--- config.mk ---
export PLATFORM = asap7
export DESIGN_NAME = uart_tx_param
export DESIGN_NICKNAME = d
export VERILOG_FILES = /design/src/rtl/uart_pkg.sv /design/src/rtl/uart_baud_tick.sv /design/src/rtl/uart_tx_param.sv
export SDC_FILE = /design/constraint.sdc
export NUM_CORES = 1
export LEC_CHECK = 0
export ABC_AREA = 1
export BUFFER_PORTS_ARGS = -buffer_cell BUFx2_ASAP7_75t_R
export CAP_MARGIN = 0
export CORE_MARGIN = 3
export CORE_UTILIZATION = 45
export CORNER = TC
export CTS_CLUSTER_SIZE = 40
export DETAILED_ROUTE_END_ITERATION = 8
export SETUP_SLACK_MARGIN = 40.0
export SLEW_MARGIN = 0
export SYNTH_ARGS = -nofsm -noshare
export SYNTH_HDL_FRONTEND = slang
export SYNTH_SLANG_ARGS = --single-unit
--- constraint.sdc ---
# times in ps, capacitances in fF
create_clock -name clk -period 330 [get_ports clk]
set_input_delay 33 -clock clk [delete_from_list [all_inputs] [get_ports clk]]
set_output_delay 33 -clock clk [all_outputs]
set_load 5 [all_outputs]
--- src/rtl/uart_pkg.sv ---
// Shared definitions for the parametrised UART transmitter.
//   uart_state_e     : transmitter FSM states
//   PARITY_*         : parity mode selectors for PARITY_MODE
//   UART_DIV_115200  : clk cycles per bit for 12 MHz / 115200 baud
//   parity_bit()     : turns the XOR of the data bits into the transmitted parity bit
package uart_pkg;

  typedef enum logic [2:0] {
    StIdle   = 3'd0,
    StStart  = 3'd1,
    StData   = 3'd2,
    StParity = 3'd3,
    StStop   = 3'd4
  } uart_state_e;

  localparam int unsigned PARITY_NONE = 0;
  localparam int unsigned PARITY_EVEN = 1;
  localparam int unsigned PARITY_ODD  = 2;

  localparam int unsigned UART_DIV_115200 = 104;

  // Even parity sends the XOR of the data bits; odd parity sends its complement.
  function automatic logic parity_bit(input logic data_xor, input int unsigned mode);
    return (mode == PARITY_ODD) ? ~data_xor : data_xor;
  endfunction

endpackage

--- src/rtl/uart_baud_tick.sv ---
// Bit-period timer for the UART transmitter.
//   clk      : system clock
//   reset_n  : asynchronous reset, active low
//   restart  : clears the count (held while idle and pulsed on each handshake)
//   tick     : high in the last clk cycle of every CLK_DIV-cycle bit period
module uart_baud_tick
  import uart_pkg::*;
#(
  parameter int unsigned CLK_DIV = UART_DIV_115200
) (
  input  logic clk,
  input  logic reset_n,
  input  logic restart,
  output logic tick
);

  localparam int unsigned CntW = (CLK_DIV > 2) ? $clog2(CLK_DIV) : 1;
  localparam logic [CntW-1:0] CntMax = CntW'(CLK_DIV - 1);

  if (CLK_DIV < 2 || CLK_DIV > 65535) begin : g_bad_div
    $error("uart_baud_tick: CLK_DIV=%0d outside 2..65535", CLK_DIV);
  end

  logic [CntW-1:0] cnt_q, cnt_d;

  assign tick = (cnt_q == CntMax);

  always_comb begin
    cnt_d = cnt_q + 1'b1;
    if (restart || tick) begin
      cnt_d = '0;
    end
  end

  always_ff @(posedge clk or negedge reset_n) begin
    if (!reset_n) begin
      cnt_q <= '0;
    end else begin
      cnt_q <= cnt_d;
    end
  end

endmodule

--- src/rtl/uart_tx_param.sv ---
// Parametrised UART transmitter: takes a word on a valid/ready handshake and sends it
// LSB-first as start bit, DATA_BITS data bits, optional parity bit and STOP_BITS stop bits.
//   clk       : system clock
//   reset_n   : asynchronous reset, active low
//   tx_valid  : producer has a word on tx_data
//   tx_data   : word to send, captured on the handshake edge only
//   tx_ready  : a word can be accepted this cycle (idle, or last cycle of the final stop bit)
//   tx_busy   : frame in progress
//   RS232_Tx  : registered serial line, idle high
module uart_tx_param
  import uart_pkg::*;
#(
  parameter int unsigned CLK_DIV     = UART_DIV_115200,
  parameter int unsigned DATA_BITS   = 8,
  parameter int unsigned PARITY_MODE = PARITY_NONE,
  parameter int unsigned STOP_BITS   = 1
) (
  input  logic                 clk,
  input  logic                 reset_n,
  input  logic                 tx_valid,
  input  logic [DATA_BITS-1:0] tx_data,
  output logic                 tx_ready,
  output logic                 tx_busy,
  output logic                 RS232_Tx
);

  if (DATA_BITS < 5 || DATA_BITS > 9) begin : g_bad_data_bits
    $error("uart_tx_param: DATA_BITS=%0d outside 5..9", DATA_BITS);
  end
  if (PARITY_MODE > PARITY_ODD) begin : g_bad_parity
    $error("uart_tx_param: PARITY_MODE=%0d not 0, 1 or 2", PARITY_MODE);
  end
  if (STOP_BITS < 1 || STOP_BITS > 2) begin : g_bad_stop
    $error("uart_tx_param: STOP_BITS=%0d not 1 or 2", STOP_BITS);
  end

  localparam int unsigned IdxW = $clog2(DATA_BITS);
  localparam logic [IdxW-1:0] LastIdx = IdxW'(DATA_BITS - 1);
  localparam logic LastStop = 1'(STOP_BITS - 1);
  localparam bit HasParity = (PARITY_MODE != PARITY_NONE);

  uart_state_e          state_q, state_d;
  logic [DATA_BITS-1:0] shift_q, shift_d;
  logic [IdxW-1:0]      idx_q, idx_d;
  logic                 stop_idx_q, stop_idx_d;
  logic                 parity_q, parity_d;
  logic                 tx_q, tx_d;
  logic                 tick, handshake, last_stop;

  uart_baud_tick #(
    .CLK_DIV(CLK_DIV)
  ) u_baud_tick (
    .clk    (clk),
    .reset_n(reset_n),
    .restart(handshake || (state_q == StIdle)),
    .tick   (tick)
  );

  assign last_stop = (state_q == StStop) && tick && (stop_idx_q == LastStop);
  assign handshake = tx_valid && tx_ready;

  always_ff @(posedge clk or negedge reset_n) begin
    if (!reset_n) begin
      state_q    <= StIdle;
      shift_q    <= '0;
      idx_q      <= '0;
      stop_idx_q <= 1'b0;
      parity_q   <= 1'b0;
      tx_q       <= 1'b1;
    end else begin
      state_q    <= state_d;
      shift_q    <= shift_d;
      idx_q      <= idx_d;
      stop_idx_q <= stop_idx_d;
      parity_q   <= parity_d;
      tx_q       <= tx_d;
    end
  end

  always_comb begin
    state_d    = state_q;
    shift_d    = shift_q;
    idx_d      = idx_q;
    stop_idx_d = stop_idx_q;
    parity_d   = parity_q;
    unique case (state_q)
      StIdle: ;
      StStart: begin
        if (tick) begin
          state_d = StData;
          idx_d   = '0;
        end
      end
      StData: begin
        if (tick) begin
          shift_d = shift_q >> 1;
          if (idx_q == LastIdx) begin
            state_d    = HasParity ? StParity : StStop;
            stop_idx_d = 1'b0;
          end else begin
            idx_d = idx_q + 1'b1;
          end
        end
      end
      StParity: begin
        if (tick) begin
          state_d    = StStop;
          stop_idx_d = 1'b0;
        end
      end
      StStop: begin
        if (tick) begin
          if (stop_idx_q == LastStop) begin
            state_d = StIdle;
          end else begin
            stop_idx_d = 1'b1;
          end
        end
      end
      default: state_d = StIdle;
    endcase
    // A handshake (idle or final stop cycle) loads the next frame, overriding the above.
    if (handshake) begin
      state_d  = StStart;
      shift_d  = tx_data;
      parity_d = parity_bit(^tx_data, PARITY_MODE);
    end
  end

  // The line register follows the next state so the start bit appears right after the
  // handshake edge and back-to-back frames abut without a gap.
  always_comb begin
    tx_ready = (state_q == StIdle) || last_stop;
    tx_busy  = (state_q != StIdle);
    unique case (state_d)
      StStart:  tx_d = 1'b0;
      StData:   tx_d = shift_d[0];
      StParity: tx_d = parity_d;
      default:  tx_d = 1'b1;
    endcase
  end

  assign RS232_Tx = tx_q;

endmodule

--- asap7_excerpts/config.mk ---
# From asap7/config.mk (excerpt)
# A value set with ?= is a default, which the design's own settings replace.
export DONT_USE_CELLS          = *x1p*_ASAP7* *xp*_ASAP7*
export DONT_USE_CELLS          += SDF* ICG*
export IO_PLACER_H             ?= M4
export IO_PLACER_V             ?= M5
export PLACE_DENSITY ?= 0.60
export MIN_ROUTING_LAYER       ?= M2
export MIN_CLK_ROUTING_LAYER   ?= M4
export MAX_ROUTING_LAYER       ?= M7
--- asap7_excerpts/tech.lef ---
# From asap7/lef/asap7_tech_1x_201209.lef (excerpt)
LAYER M2
  TYPE ROUTING ;
  DIRECTION HORIZONTAL ;
  WIDTH 0.018 ;
  PITCH 0.045 0.036 ;
END M2
LAYER M3
  TYPE ROUTING ;
  DIRECTION VERTICAL ;
  PITCH 0.036 ;
  WIDTH 0.018 ;
END M3
LAYER M4
  TYPE ROUTING ;
  DIRECTION HORIZONTAL ;
  PITCH 0.048 ;
  WIDTH 0.024 ;
END M4
LAYER M5
  TYPE ROUTING ;
  DIRECTION VERTICAL ;
  PITCH 0.048 ;
  WIDTH 0.024 ;
END M5
LAYER M6
  TYPE ROUTING ;
  DIRECTION HORIZONTAL ;
  PITCH 0.064 ;
  WIDTH 0.032 ;
END M6
LAYER M7
  TYPE ROUTING ;
  DIRECTION VERTICAL ;
  PITCH 0.064 ;
  WIDTH 0.032 ;
  TYPE ROUTING ;
  DIRECTION VERTICAL ;
END M7
# From asap7/lef/asap7sc7p5t_28_R_1x_220121a.lef (excerpt)
SITE asap7sc7p5t
  CLASS CORE ;
  SIZE 0.054 BY 0.270 ;
END asap7sc7p5t
--- asap7_excerpts/setRC.tcl ---
# From asap7/setRC.tcl (excerpt)
# Resistance in kohm and capacitance in fF, per um of wire. Final timing uses extracted values instead.
set_layer_rc -layer M2 -resistance 4.62311E-02 -capacitance 1.84542E-01
set_layer_rc -layer M3 -resistance 3.63251E-02 -capacitance 1.53955E-01
set_layer_rc -layer M4 -resistance 2.03083E-02 -capacitance 1.89434E-01
set_layer_rc -layer M5 -resistance 1.93005E-02 -capacitance 1.71593E-01
set_layer_rc -layer M6 -resistance 1.18619E-02 -capacitance 1.76146E-01
set_layer_rc -layer M7 -resistance 1.25311E-02 -capacitance 1.47030E-01
set_wire_rc -signal -resistance 3.23151E-02 -capacitance 1.73323E-01
set_wire_rc -clock -resistance 5.13971E-02 -capacitance 1.44549E-01
--- asap7_excerpts/cells.lib ---
/* Parts of the Liberty data used for synthesis and timing (excerpt, values as in the source).
   Cells: for some kinds of gate, the type with the most instances after synthesis. Some cells of
   the worst setup path after synthesis are included. Some of that path's arcs have their delay
   table, with only the index points near the path's slews and loads. Of an arc's conditions, only
   those that set its delay on the path are kept. Units and nominal conditions, the same in each
   file, are given once. Everything else is left out. */
/* asap7/lib/NLDM/asap7sc7p5t_AO_RVT_TT_nldm_211120.lib.gz */
library (asap7sc7p5t_AO_RVT_TT_nldm_211120) {
  delay_model : table_lookup;
  capacitive_load_unit (1,ff);
  leakage_power_unit : "1pW";
  time_unit : "1ps";
  voltage_unit : "1V";
  input_threshold_pct_fall : 50;
  input_threshold_pct_rise : 50;
  nom_temperature : 25;
  nom_voltage : 0.7;
  output_threshold_pct_fall : 50;
  output_threshold_pct_rise : 50;
  slew_lower_threshold_pct_fall : 10;
  slew_lower_threshold_pct_rise : 10;
  slew_upper_threshold_pct_fall : 90;
  slew_upper_threshold_pct_rise : 90;
  operating_conditions (PVT_0P7V_25C) {
    process : 1;
    temperature : 25;
    voltage : 0.7;
  }
  lu_table_template (delay_template_7x7_x1) {
    variable_1 : input_net_transition;
    variable_2 : total_output_net_capacitance;
  }
  cell (AOI21x1_ASAP7_75t_R) {
    area : 0.11664;
    pin (Y) {
      direction : output;
      function : "(!A1 * !B) + (!A2 * !B)";
      timing () {
        related_pin : "A1";
        timing_sense : negative_unate;
        timing_type : combinational;
        cell_fall (delay_template_7x7_x1) {
          index_1 ("10, 20, 40, 80");
          index_2 ("0.72, 1.44");
          values ( \
            "9.59464, 11.6793", \
            "12.3065, 14.8763", \
            "15.9235, 19.3821", \
            "20.5863, 25.2465" \
          );
        }
      }
      timing () {
        related_pin : "B";
        timing_sense : negative_unate;
        timing_type : combinational;
        when : "(A1 * !A2)";
        cell_rise (delay_template_7x7_x1) {
          index_1 ("10, 20, 40");
          index_2 ("0.36, 0.72, 1.44");
          values ( \
            "10.3047, 11.7541, 14.7002", \
            "13.0771, 14.8806, 17.9231", \
            "16.8376, 19.17, 23.2923" \
          );
        }
      }
    }
    pin (A1) {
      direction : input;
      capacitance : 1.11252;
    }
    pin (A2) {
      direction : input;
      capacitance : 0.963289;
    }
    pin (B) {
      direction : input;
      capacitance : 1.13437;
    }
  }
}
/* asap7/lib/NLDM/asap7sc7p5t_INVBUF_RVT_TT_nldm_220122.lib.gz */
library (asap7sc7p5t_INVBUF_RVT_TT_nldm_211120) {
  lu_table_template (delay_template_7x7_x1) {
    variable_1 : input_net_transition;
    variable_2 : total_output_net_capacitance;
  }
  cell (INVx1_ASAP7_75t_R) {
    area : 0.04374;
    leakage_power () {
      value : 51.1588;
    }
    pin (Y) {
      direction : output;
      function : "!A";
    }
    pin (A) {
      direction : input;
      capacitance : 0.619928;
    }
  }
  cell (INVx2_ASAP7_75t_R) {
    area : 0.05832;
    pin (Y) {
      direction : output;
      function : "!A";
      timing () {
        related_pin : "A";
        timing_sense : negative_unate;
        timing_type : combinational;
        cell_rise (delay_template_7x7_x1) {
          index_1 ("20, 40");
          index_2 ("2.88, 5.76");
          values ( \
            "14.8192, 20.7805", \
            "20.0835, 27.8112" \
          );
        }
      }
    }
    pin (A) {
      direction : input;
      capacitance : 1.19281;
    }
  }
}
/* asap7/lib/NLDM/asap7sc7p5t_OA_RVT_TT_nldm_211120.lib.gz */
library (asap7sc7p5t_OA_RVT_TT_nldm_211120) {
  cell (OAI21x1_ASAP7_75t_R) {
    area : 0.11664;
    leakage_power () {
      value : 140.085;
    }
    pin (Y) {
      direction : output;
      function : "(!A1 * !A2) + (!B)";
    }
    pin (A1) {
      direction : input;
      capacitance : 1.1124;
    }
    pin (A2) {
      direction : input;
      capacitance : 0.952497;
    }
    pin (B) {
      direction : input;
      capacitance : 1.25069;
    }
  }
}
/* asap7/lib/NLDM/asap7sc7p5t_SEQ_RVT_TT_nldm_220123.lib */
library (asap7sc7p5t_SEQ_RVT_TT_nldm_220123) {
  lu_table_template (delay_template_7x7) {
    variable_1 : input_net_transition;
    variable_2 : total_output_net_capacitance;
  }
  cell (DFFASRHQNx1_ASAP7_75t_R) {
    area : 0.37908;
    leakage_power () {
      value : 288.555;
    }
    pin (QN) {
      direction : output;
      function : "IQN";
      timing () {
        related_pin : "CLK";
        timing_sense : non_unate;
        timing_type : rising_edge;
        cell_rise (delay_template_7x7) {
          index_1 ("5, 10, 20");
          index_2 ("2.88, 5.76, 11.52");
          values ( \
            "65.0016, 79.1087, 103.387", \
            "66.7304, 80.8384, 105.117", \
            "70.0939, 84.197, 108.496" \
          );
        }
      }
    }
    pin (CLK) {
      direction : input;
      capacitance : 0.462899;
    }
    pin (D) {
      direction : input;
      capacitance : 0.561679;
    }
    pin (RESETN) {
      direction : input;
      capacitance : 0.73979;
    }
    pin (SETN) {
      direction : input;
      capacitance : 1.07945;
    }
    ff (IQN,IQNN) {
      clear : "!SETN";
      clocked_on : "CLK";
      next_state : "!D";
      preset : "!RESETN";
    }
  }
}
/* asap7/lib/NLDM/asap7sc7p5t_SIMPLE_RVT_TT_nldm_211120.lib.gz */
library (asap7sc7p5t_SIMPLE_RVT_TT_nldm_211120) {
  lu_table_template (delay_template_7x7_x1) {
    variable_1 : input_net_transition;
    variable_2 : total_output_net_capacitance;
  }
  cell (NAND2x1_ASAP7_75t_R) {
    area : 0.08748;
    leakage_power () {
      value : 91.2355;
    }
    pin (Y) {
      direction : output;
      function : "(!A) + (!B)";
    }
    pin (A) {
      direction : input;
      capacitance : 0.990183;
    }
    pin (B) {
      direction : input;
      capacitance : 0.990331;
    }
  }
  cell (NAND3x1_ASAP7_75t_R) {
    area : 0.16038;
    pin (Y) {
      direction : output;
      function : "(!A) + (!B) + (!C)";
      timing () {
        related_pin : "A";
        timing_sense : negative_unate;
        timing_type : combinational;
        cell_rise (delay_template_7x7_x1) {
          index_1 ("40, 80");
          index_2 ("1.44, 2.88");
          values ( \
            "24.0707, 31.2752", \
            "32.7135, 42.4809" \
          );
        }
      }
    }
    pin (A) {
      direction : input;
      capacitance : 1.29358;
    }
    pin (B) {
      direction : input;
      capacitance : 1.26033;
    }
    pin (C) {
      direction : input;
      capacitance : 1.208;
    }
  }
  cell (NOR2x1_ASAP7_75t_R) {
    area : 0.08748;
    leakage_power () {
      value : 82.0628;
    }
    pin (Y) {
      direction : output;
      function : "(!A * !B)";
    }
    pin (A) {
      direction : input;
      capacitance : 1.00136;
    }
    pin (B) {
      direction : input;
      capacitance : 1.01718;
    }
  }
  cell (NOR2x2_ASAP7_75t_R) {
    area : 0.1458;
    pin (Y) {
      direction : output;
      function : "(!A * !B)";
      timing () {
        related_pin : "B";
        timing_sense : negative_unate;
        timing_type : combinational;
        cell_fall (delay_template_7x7_x1) {
          index_1 ("10, 20, 40, 80");
          index_2 ("1.44, 2.88");
          values ( \
            "9.17407, 11.6296", \
            "11.8038, 14.945", \
            "15.4181, 19.7415", \
            "20.3562, 26.1443" \
          );
        }
      }
    }
    pin (A) {
      direction : input;
      capacitance : 1.93079;
    }
    pin (B) {
      direction : input;
      capacitance : 2.05083;
    }
  }
}
# Yosys cells after proc, flatten, opt, wreduce, memory -nomap -nowiden
# Index checks and enable logic that the tools add are counted.
# Widths: inputs -> output; s select.
dict set report word_totals {
  reg_bits 24
  in_bits 11
  output_inout_bits 3
  elab_cells 66
}
dict set report op_classes {
  add_sub_neg 2
  n_eq_ne 15
  muxes 24
  bitwise_logic 1
  reduce_logical 16
}
# cell n
set op_table {}
lappend op_table {{$mux 3} 10}
lappend op_table {{$mux 8} 3}
lappend op_table {{$pmux 3 s5} 1}
lappend op_table {{$eq 3x2->1 const B} 4}
lappend op_table {{$ne 2x2->1 const B} 6}
lappend op_table {{$reduce_xor 8->1} 1}
lappend op_table {{$add 7x1->7 const B} 1}
lappend op_table {{$eq 7x7->1 const B} 1}
lappend op_table {{$mux 7} 1}
lappend op_table {{$eq 3x1->1 const B} 2}
lappend op_table {{$eq 3x3->1 const B} 2}
lappend op_table {{$mux 1} 6}
lappend op_table {{$pmux 1 s3} 2}
lappend op_table {{$pmux 3 s2} 1}
lappend op_table {{$reduce_bool 2->1} 3}
lappend op_table {{$reduce_bool 3->1} 2}
lappend op_table {{$reduce_and 5->1} 1}
lappend op_table {{$reduce_and 4->1} 1}
lappend op_table {{$add 3x1->3 const B} 1}
lappend op_table {{$logic_and 1x1->1} 3}
lappend op_table {{$logic_not 3->1} 1}
lappend op_table {{$logic_or 1x1->1} 3}
lappend op_table {{$reduce_and 2->1} 1}
lappend op_table {{$not 1->1} 1}

# Logic depth before layout (Yosys ltp)
dict set report depth {
  depth_word 8
  ltp_mapped 9
  mapped_depth_nobuf 9
}

# Hierarchy
# Synthesis repeated with hierarchy kept, for this count alone.
dict set report unflattened {
  cells_unflattened 142
  area_unflattened_um2 20.208
}
# module n_inst cells_per_inst area_per_inst_um2 seq_area_each_um2
set by_module_without_submodules {}
lappend by_module_without_submodules {uart_tx_param 1 102 14.186 6.065}
lappend by_module_without_submodules {uart_baud_tick 1 40 6.022 2.654}

# Worst setup path before layout
# Ideal clock, no wire load.
dict set report synth_timing {
  path_kind {register to register}
  startpoint {register u_baud_tick.cnt_q[0]}
  endpoint {register tx_q, in the netlist RS232_Tx}
  arrival_ps 234.0
  required_ps 306.5
  setup_slack_ps 72.5
  path_stages_with_launch 9
  cell_sequence {DFFASRHQNx1 -> NOR2x2 -> INVx2 -> NOR2x2 -> NAND2x2 -> AOI21x1 -> NAND3x1 -> AOI21x1 -> AOI21x1}
}
dict set report synth_via {
  elab_chain_len 8
  word_cells_on_any_way 19
  classes_between {4 x eq/ne; 11 x mux; 4 x reduce/logical}
}
# element line
set synth_rtl {}
lappend synth_rtl {{start, declared} uart_baud_tick.sv:24} ;# logic [CntW-1:0] cnt_q, cnt_d;
lappend synth_rtl {{start signal, assigned} uart_baud_tick.sv:39} ;# cnt_q <= cnt_d;
lappend synth_rtl {{$eq 7x7->1 (*)} uart_baud_tick.sv:26} ;# assign tick = (cnt_q == CntMax);
lappend synth_rtl {{$logic_and 1x1->1 (*) (2 in a row)} uart_tx_param.sv:59} ;# assign last_stop = (state_q == StStop) && tick && (stop_idx_q == LastStop);
lappend synth_rtl {{$logic_or 1x1->1 (*)} uart_tx_param.sv:133} ;# tx_ready = (state_q == StIdle) || last_stop;
lappend synth_rtl {{net tx_ready} uart_tx_param.sv:22} ;# output logic tx_ready,
lappend synth_rtl {{$logic_and 1x1->1 (*)} uart_tx_param.sv:60} ;# assign handshake = tx_valid && tx_ready;
lappend synth_rtl {{$mux 3} uart_tx_param.sv:123} ;# if (handshake) begin
lappend synth_rtl {{$eq 3x2->1 or $eq 3x1->1 (tied branches)} uart_tx_param.sv:135} ;# unique case (state_d)
lappend synth_rtl {{$pmux 1 s3 (*)} uart_tx_param.sv:135}
lappend synth_rtl {{net tx_d} uart_tx_param.sv:47} ;# logic tx_q, tx_d;
lappend synth_rtl {{end signal, assigned} uart_tx_param.sv:76} ;# tx_q <= tx_d;
lappend synth_rtl {{end, declared} uart_tx_param.sv:47}
# The timed path passes the listed nets; every way through them passes the cells marked *. The select of a mux whose other input is x is not followed.
# A chain may end at the register's enable or synchronous reset.

# Worst setup path in the final report
dict set report layout_timing {
  startpoint {register u_baud_tick.cnt_q[3]}
  endpoint {register shift_q[5]}
}
dict set report layout_via {
  elab_chain_len 7
  word_cells_on_any_way 9
  classes_between {1 x eq/ne; 1 x mux; 7 x reduce/logical}
}
# element line
set layout_rtl {}
lappend layout_rtl {{$eq 7x7->1 (*)} uart_baud_tick.sv:26}
lappend layout_rtl {{$logic_and 1x1->1 (2 in a row)} uart_tx_param.sv:59}
lappend layout_rtl {{$logic_or 1x1->1} uart_tx_param.sv:133}
lappend layout_rtl {{$logic_and 1x1->1} uart_tx_param.sv:60}
lappend layout_rtl {{$reduce_bool 2->1 (no source line)} --}
lappend layout_rtl {{$reduce_and 2->1 (no source line)} --}
lappend layout_rtl {{end signal, assigned} uart_tx_param.sv:72} ;# shift_q <= shift_d;
lappend layout_rtl {{end, declared} uart_tx_param.sv:43} ;# logic [DATA_BITS-1:0] shift_q, shift_d;
# Every way passes the cells marked *; elsewhere a longest branch is shown, timed or not.

# The excerpt's cells in the synthesized netlist
# lib_cell n area_um2
set synth_cell_usage {}
lappend synth_cell_usage {DFFASRHQNx1 23 8.719}
lappend synth_cell_usage {INVx1 20 0.875}
lappend synth_cell_usage {OAI21x1 11 1.283}
lappend synth_cell_usage {NAND2x1 11 0.962}
lappend synth_cell_usage {NOR2x1 10 0.875}
lappend synth_cell_usage {INVx2 7 0.408}
lappend synth_cell_usage {AOI21x1 5 0.583}
lappend synth_cell_usage {NOR2x2 3 0.437}
lappend synth_cell_usage {NAND3x1 1 0.160}
lappend synth_cell_usage {{other types (17)} 52 6.386}
lappend synth_cell_usage {{all cells} 143 20.689}

# Slew, load and delay along the worst setup path after synthesis
# Ideal clock, no wire load.
dict set report synth_path_start {
  path_kind {register to register}
  launch_clk_at_ps 0.0
}
# lib_cell arc edges input_slew_ps fanout load_cap_fF cell_delay_ps out_arrival_ps
set synth_arcs {}
lappend synth_arcs {DFFASRHQNx1 {CLK -> QN} {rise -> rise} 0.0 3 3.41 65.8 65.8}
lappend synth_arcs {NOR2x2 {A -> Y} {rise -> fall} 43.7 3 3.14 23.1 89.0}
lappend synth_arcs {INVx2 {A -> Y} {fall -> rise} 23.8 3 3.59 17.4 106.4}
lappend synth_arcs {NOR2x2 {B -> Y} {rise -> fall} 21.0 1 1.85 12.9 119.3}
lappend synth_arcs {NAND2x2 {A -> Y} {fall -> rise} 16.8 7 6.25 24.3 143.6}
lappend synth_arcs {AOI21x1 {A2 -> Y} {rise -> fall} 34.9 3 7.26 33.8 177.4}
lappend synth_arcs {NAND3x1 {A -> Y} {fall -> rise} 52.7 2 1.58 27.6 205.0}
lappend synth_arcs {AOI21x1 {A1 -> Y} {rise -> fall} 29.4 1 1.13 15.7 220.7}
lappend synth_arcs {AOI21x1 {B -> Y} {fall -> rise} 17.5 1 0.56 13.3 234.0}
dict set report synth_capture {
  arrival_ps 234.0
  required_ps 306.5
  setup_slack_ps 72.5
}

==> flow_summary.toml <==
[sta]
tightest_slew_ps = 104.4
setup_viol = 0
relSlewSlack = 0.6738
tns_ps = 0
fin_skew_ps = 4.499
hold_viol = 0
hold_slack_ps = 7.403
max_freq_mhz = 3625
setup_ws_ps = 54.11
slew_violations = 0
rsz0062_at_grt = "no"
timing.final.crit_share = 0.8360
period_minus_slack_ps = 275.9

[synthesis]
syn_area_um2 = 20.69
ys_ff_latch = 23
synth_comb_area_leader = "simple AND/OR/NAND/NOR gates"
synthXorXnorAreaFrac = 0.06202
seq_area_frac_synth = 0.4214
synth-simple-area-share = 0.2502
ys_warn_count = 1
synth_top_cell_by_area = "DFFASRHQNx1"
synth_area_per_cell_um2 = 0.1447
synth_fa_ha_area_frac = 0
yosysUniqueCellTypes = 26
synth_compound_area_frac = 0.1903
synth_cells = 143
ys_top_cells_by_area = "DFFASRHQNx1, OAI21x1, XOR2x2, NAND2x1, AOI22x1"
yosysTopAreaCellShare = 0.4214

[cts]
cts_tree = "built"
clkTransAtPathRegs_ps = 41
clock_latency_ps = 49
cts_max_level = 1
cts-root-buf = "BUFx2"
clock-sinks = 23
clockBufferDepth = 2
cts_made_buffers = 3

[floorplanning]
die_y_um = 12.78
rows = 24
boundaryPins = 14
die_w_um = 12.78
die-area_um2 = 163.3
start_util = 0.4730
fp.coreArea_um2 = 43.74

[routing]
drt-wirelength-per-cell_um = 1.445
vias = 1335
firstDrtPassIters = 2
routed_wl_um = 357
drt_iter0_drc = 29
drcViolationCount = 0
viasPerCell = 5.405
ant_nets = 0

[worst_setup_path]
crit_path_end_kind = "flip-flop"
critPathLaunchType = "flip-flop"
r2r_start = "u_baud_tick.cnt_q[3]"
crit_type = "reg2reg"
required_ps = 361
cp.arrival_ps = 307
path_max_fanout = 6
cp-startpoint = "u_baud_tick.cnt_q[3]"

[power]
p_leak_uw = 0.02170
power.density_nw_per_um2 = 4084
ir_drop_mv = 1.526

[job]
drv_cap = 0

[grt]
grt_overflow = 0
grtUsageTotal = 0.02853
grt_pass1_vias = 1351
grt_pass1_wl_um = 613
grt_max_degree = 24

[status]
outcome = "complete, no violations"

[cells_and_area]
syn_to_final_growth_pct = 24.10
nets = 211
finish.utilization = 0.5870
final_cells = 247
drive_above_1_share = 0.3970
multi_input_area_um2 = 10.40
ff_latch_area_um2 = 8.719
antenna_cells = 0
num-fill-cells = 263

[placement]
dpl.hpwl_um = 282
place_ws_ps = 57.18
gp_congestion = 0.5060
io_buffers = 13
dp.cells = 225

[min_path]
hold_path.class = "in2async"
## path summary, 6_finish.rpt
kind	endpoint	slack, ps	cells after the start
worst min register to register	shift_q[6]	54	1
worst min-delay path	parity_q	7	2
worst max register to register	shift_q[5]	54	9
max in group asynchronous	RS232_Tx	271	2
min in group clk	shift_q[2]	14	4
worst max-delay path	shift_q[5]	54	9
## kinds of logic after synthesis
| kind of cell | count (synthesis) |
|---|---|
| AO/OA/AOI/OAI | 33 |
| XOR/XNOR | 8 |
| buffers and inverters | 30 |
| flip-flops | 23 |
| other | 1 |
| AND/OR/NAND/NOR | 48 |
## flip-flops by register name, summed over array words and instances (netlist names)
signal and flops:
state_q 3, idx_q 3, u_baud_tick.cnt_q 7, shift_q 8
parity_q 1, RS232_Tx 1
## cells in the mapped netlist (all sizes together)
master and count:
AND2 8, AND3 7, AO21 2, AO22 1, AOI21 5, AOI22 6, BUF 1, DFFASRHQN 23
INV 29, NAND2 13, NAND3 4, NOR2 13, OA21 7, OAI21 11, OAI22 1, OR2 2
OR3 1, TIEHI 1, XNOR2 1, XOR2 7
## worst max-delay path, cell delays in order (launching register included)
cell         delay, ps
DFFASRHQNx1         69
BUFx3               27
INVx2                8
NOR2x1              10
NAND2x1             21
OAI21x1             25
NAND3x2             30
AND2x2              30
INVx2               17
OAI21x1             16
## report_power, final
part,switching [uW],internal (uW),total (uW)
Combinational,7.68,8.11,15.8
Sequential,0,50.9,50.9
Clock,25.8,12.4,38.2
## timing repair
action / in CTS / in global routing
pin swaps: 1 / 0
endpoints found under the setup margin: 1 / 6
hold endpoints to repair: 29 / 0
setup buffers: 6 / 4
resized for setup: 1 / 0
hold buffers: 8 / 0
## cells in the final DEF (no fill, tap or decap), drive strengths merged
| cell type | netlist | final |
|---|---|---|
| OR2 | 2 | 2 |
| AND2 | 8 | 8 |
| NAND3 | 4 | 4 |
| XNOR2 | 1 | 1 |
| BUF | 1 | 35 |
| AOI21 | 5 | 5 |
| NAND2 | 13 | 13 |
| DFFASRHQN | 23 | 23 |
| AOI22 | 6 | 6 |
| NOR2 | 13 | 13 |
| INV | 29 | 29 |
| AO22 | 1 | 1 |
| TIEHI | 1 | 23 |
| AND3 | 7 | 7 |
| OAI22 | 1 | 1 |
| OR3 | 1 | 1 |
| OAI21 | 11 | 11 |
| AO21 | 2 | 2 |
| OA21 | 7 | 7 |
| XOR2 | 7 | 7 |
## through the flow
| stage | cell area, um^2 | power (uW) |
|---|---|---|
| global placement | 23.91 | 67.03 |
| global route | 25.68 | 108.8 |
| detailed placement | 23.91 | 67.10 |
| floorplan | 21.65 | 61.87 |
| finish | 25.68 | 104.9 |
| CTS | 25.33 | 105.3 |
## final cells by class
class	instances	area share
multi-input cells	89	0.4049
flip-flops and latches	23	0.3396
repair buffers	31	0.09426
inverters	29	0.05622
well taps	48	0.05451
tie cells	23	0.03918
clock buffers	4	0.01136
## routing by layer
| layer | wire [um] | GRT usage | vias to the layer above |
|---|---|---|---|
| M4 | 27 | 0.01280 | 10 |
| M6 | 0 | 0 | 0 |
| M5 | 17 | 0.01253 | 0 |
| M3 | 165 | 0.05218 | 38 |
| M1 | - | - | 536 |
| M2 | 147 | 0.06206 | 751 |
| M7 | 0 | 0 | - |
(Power assumes the default switching activity.)
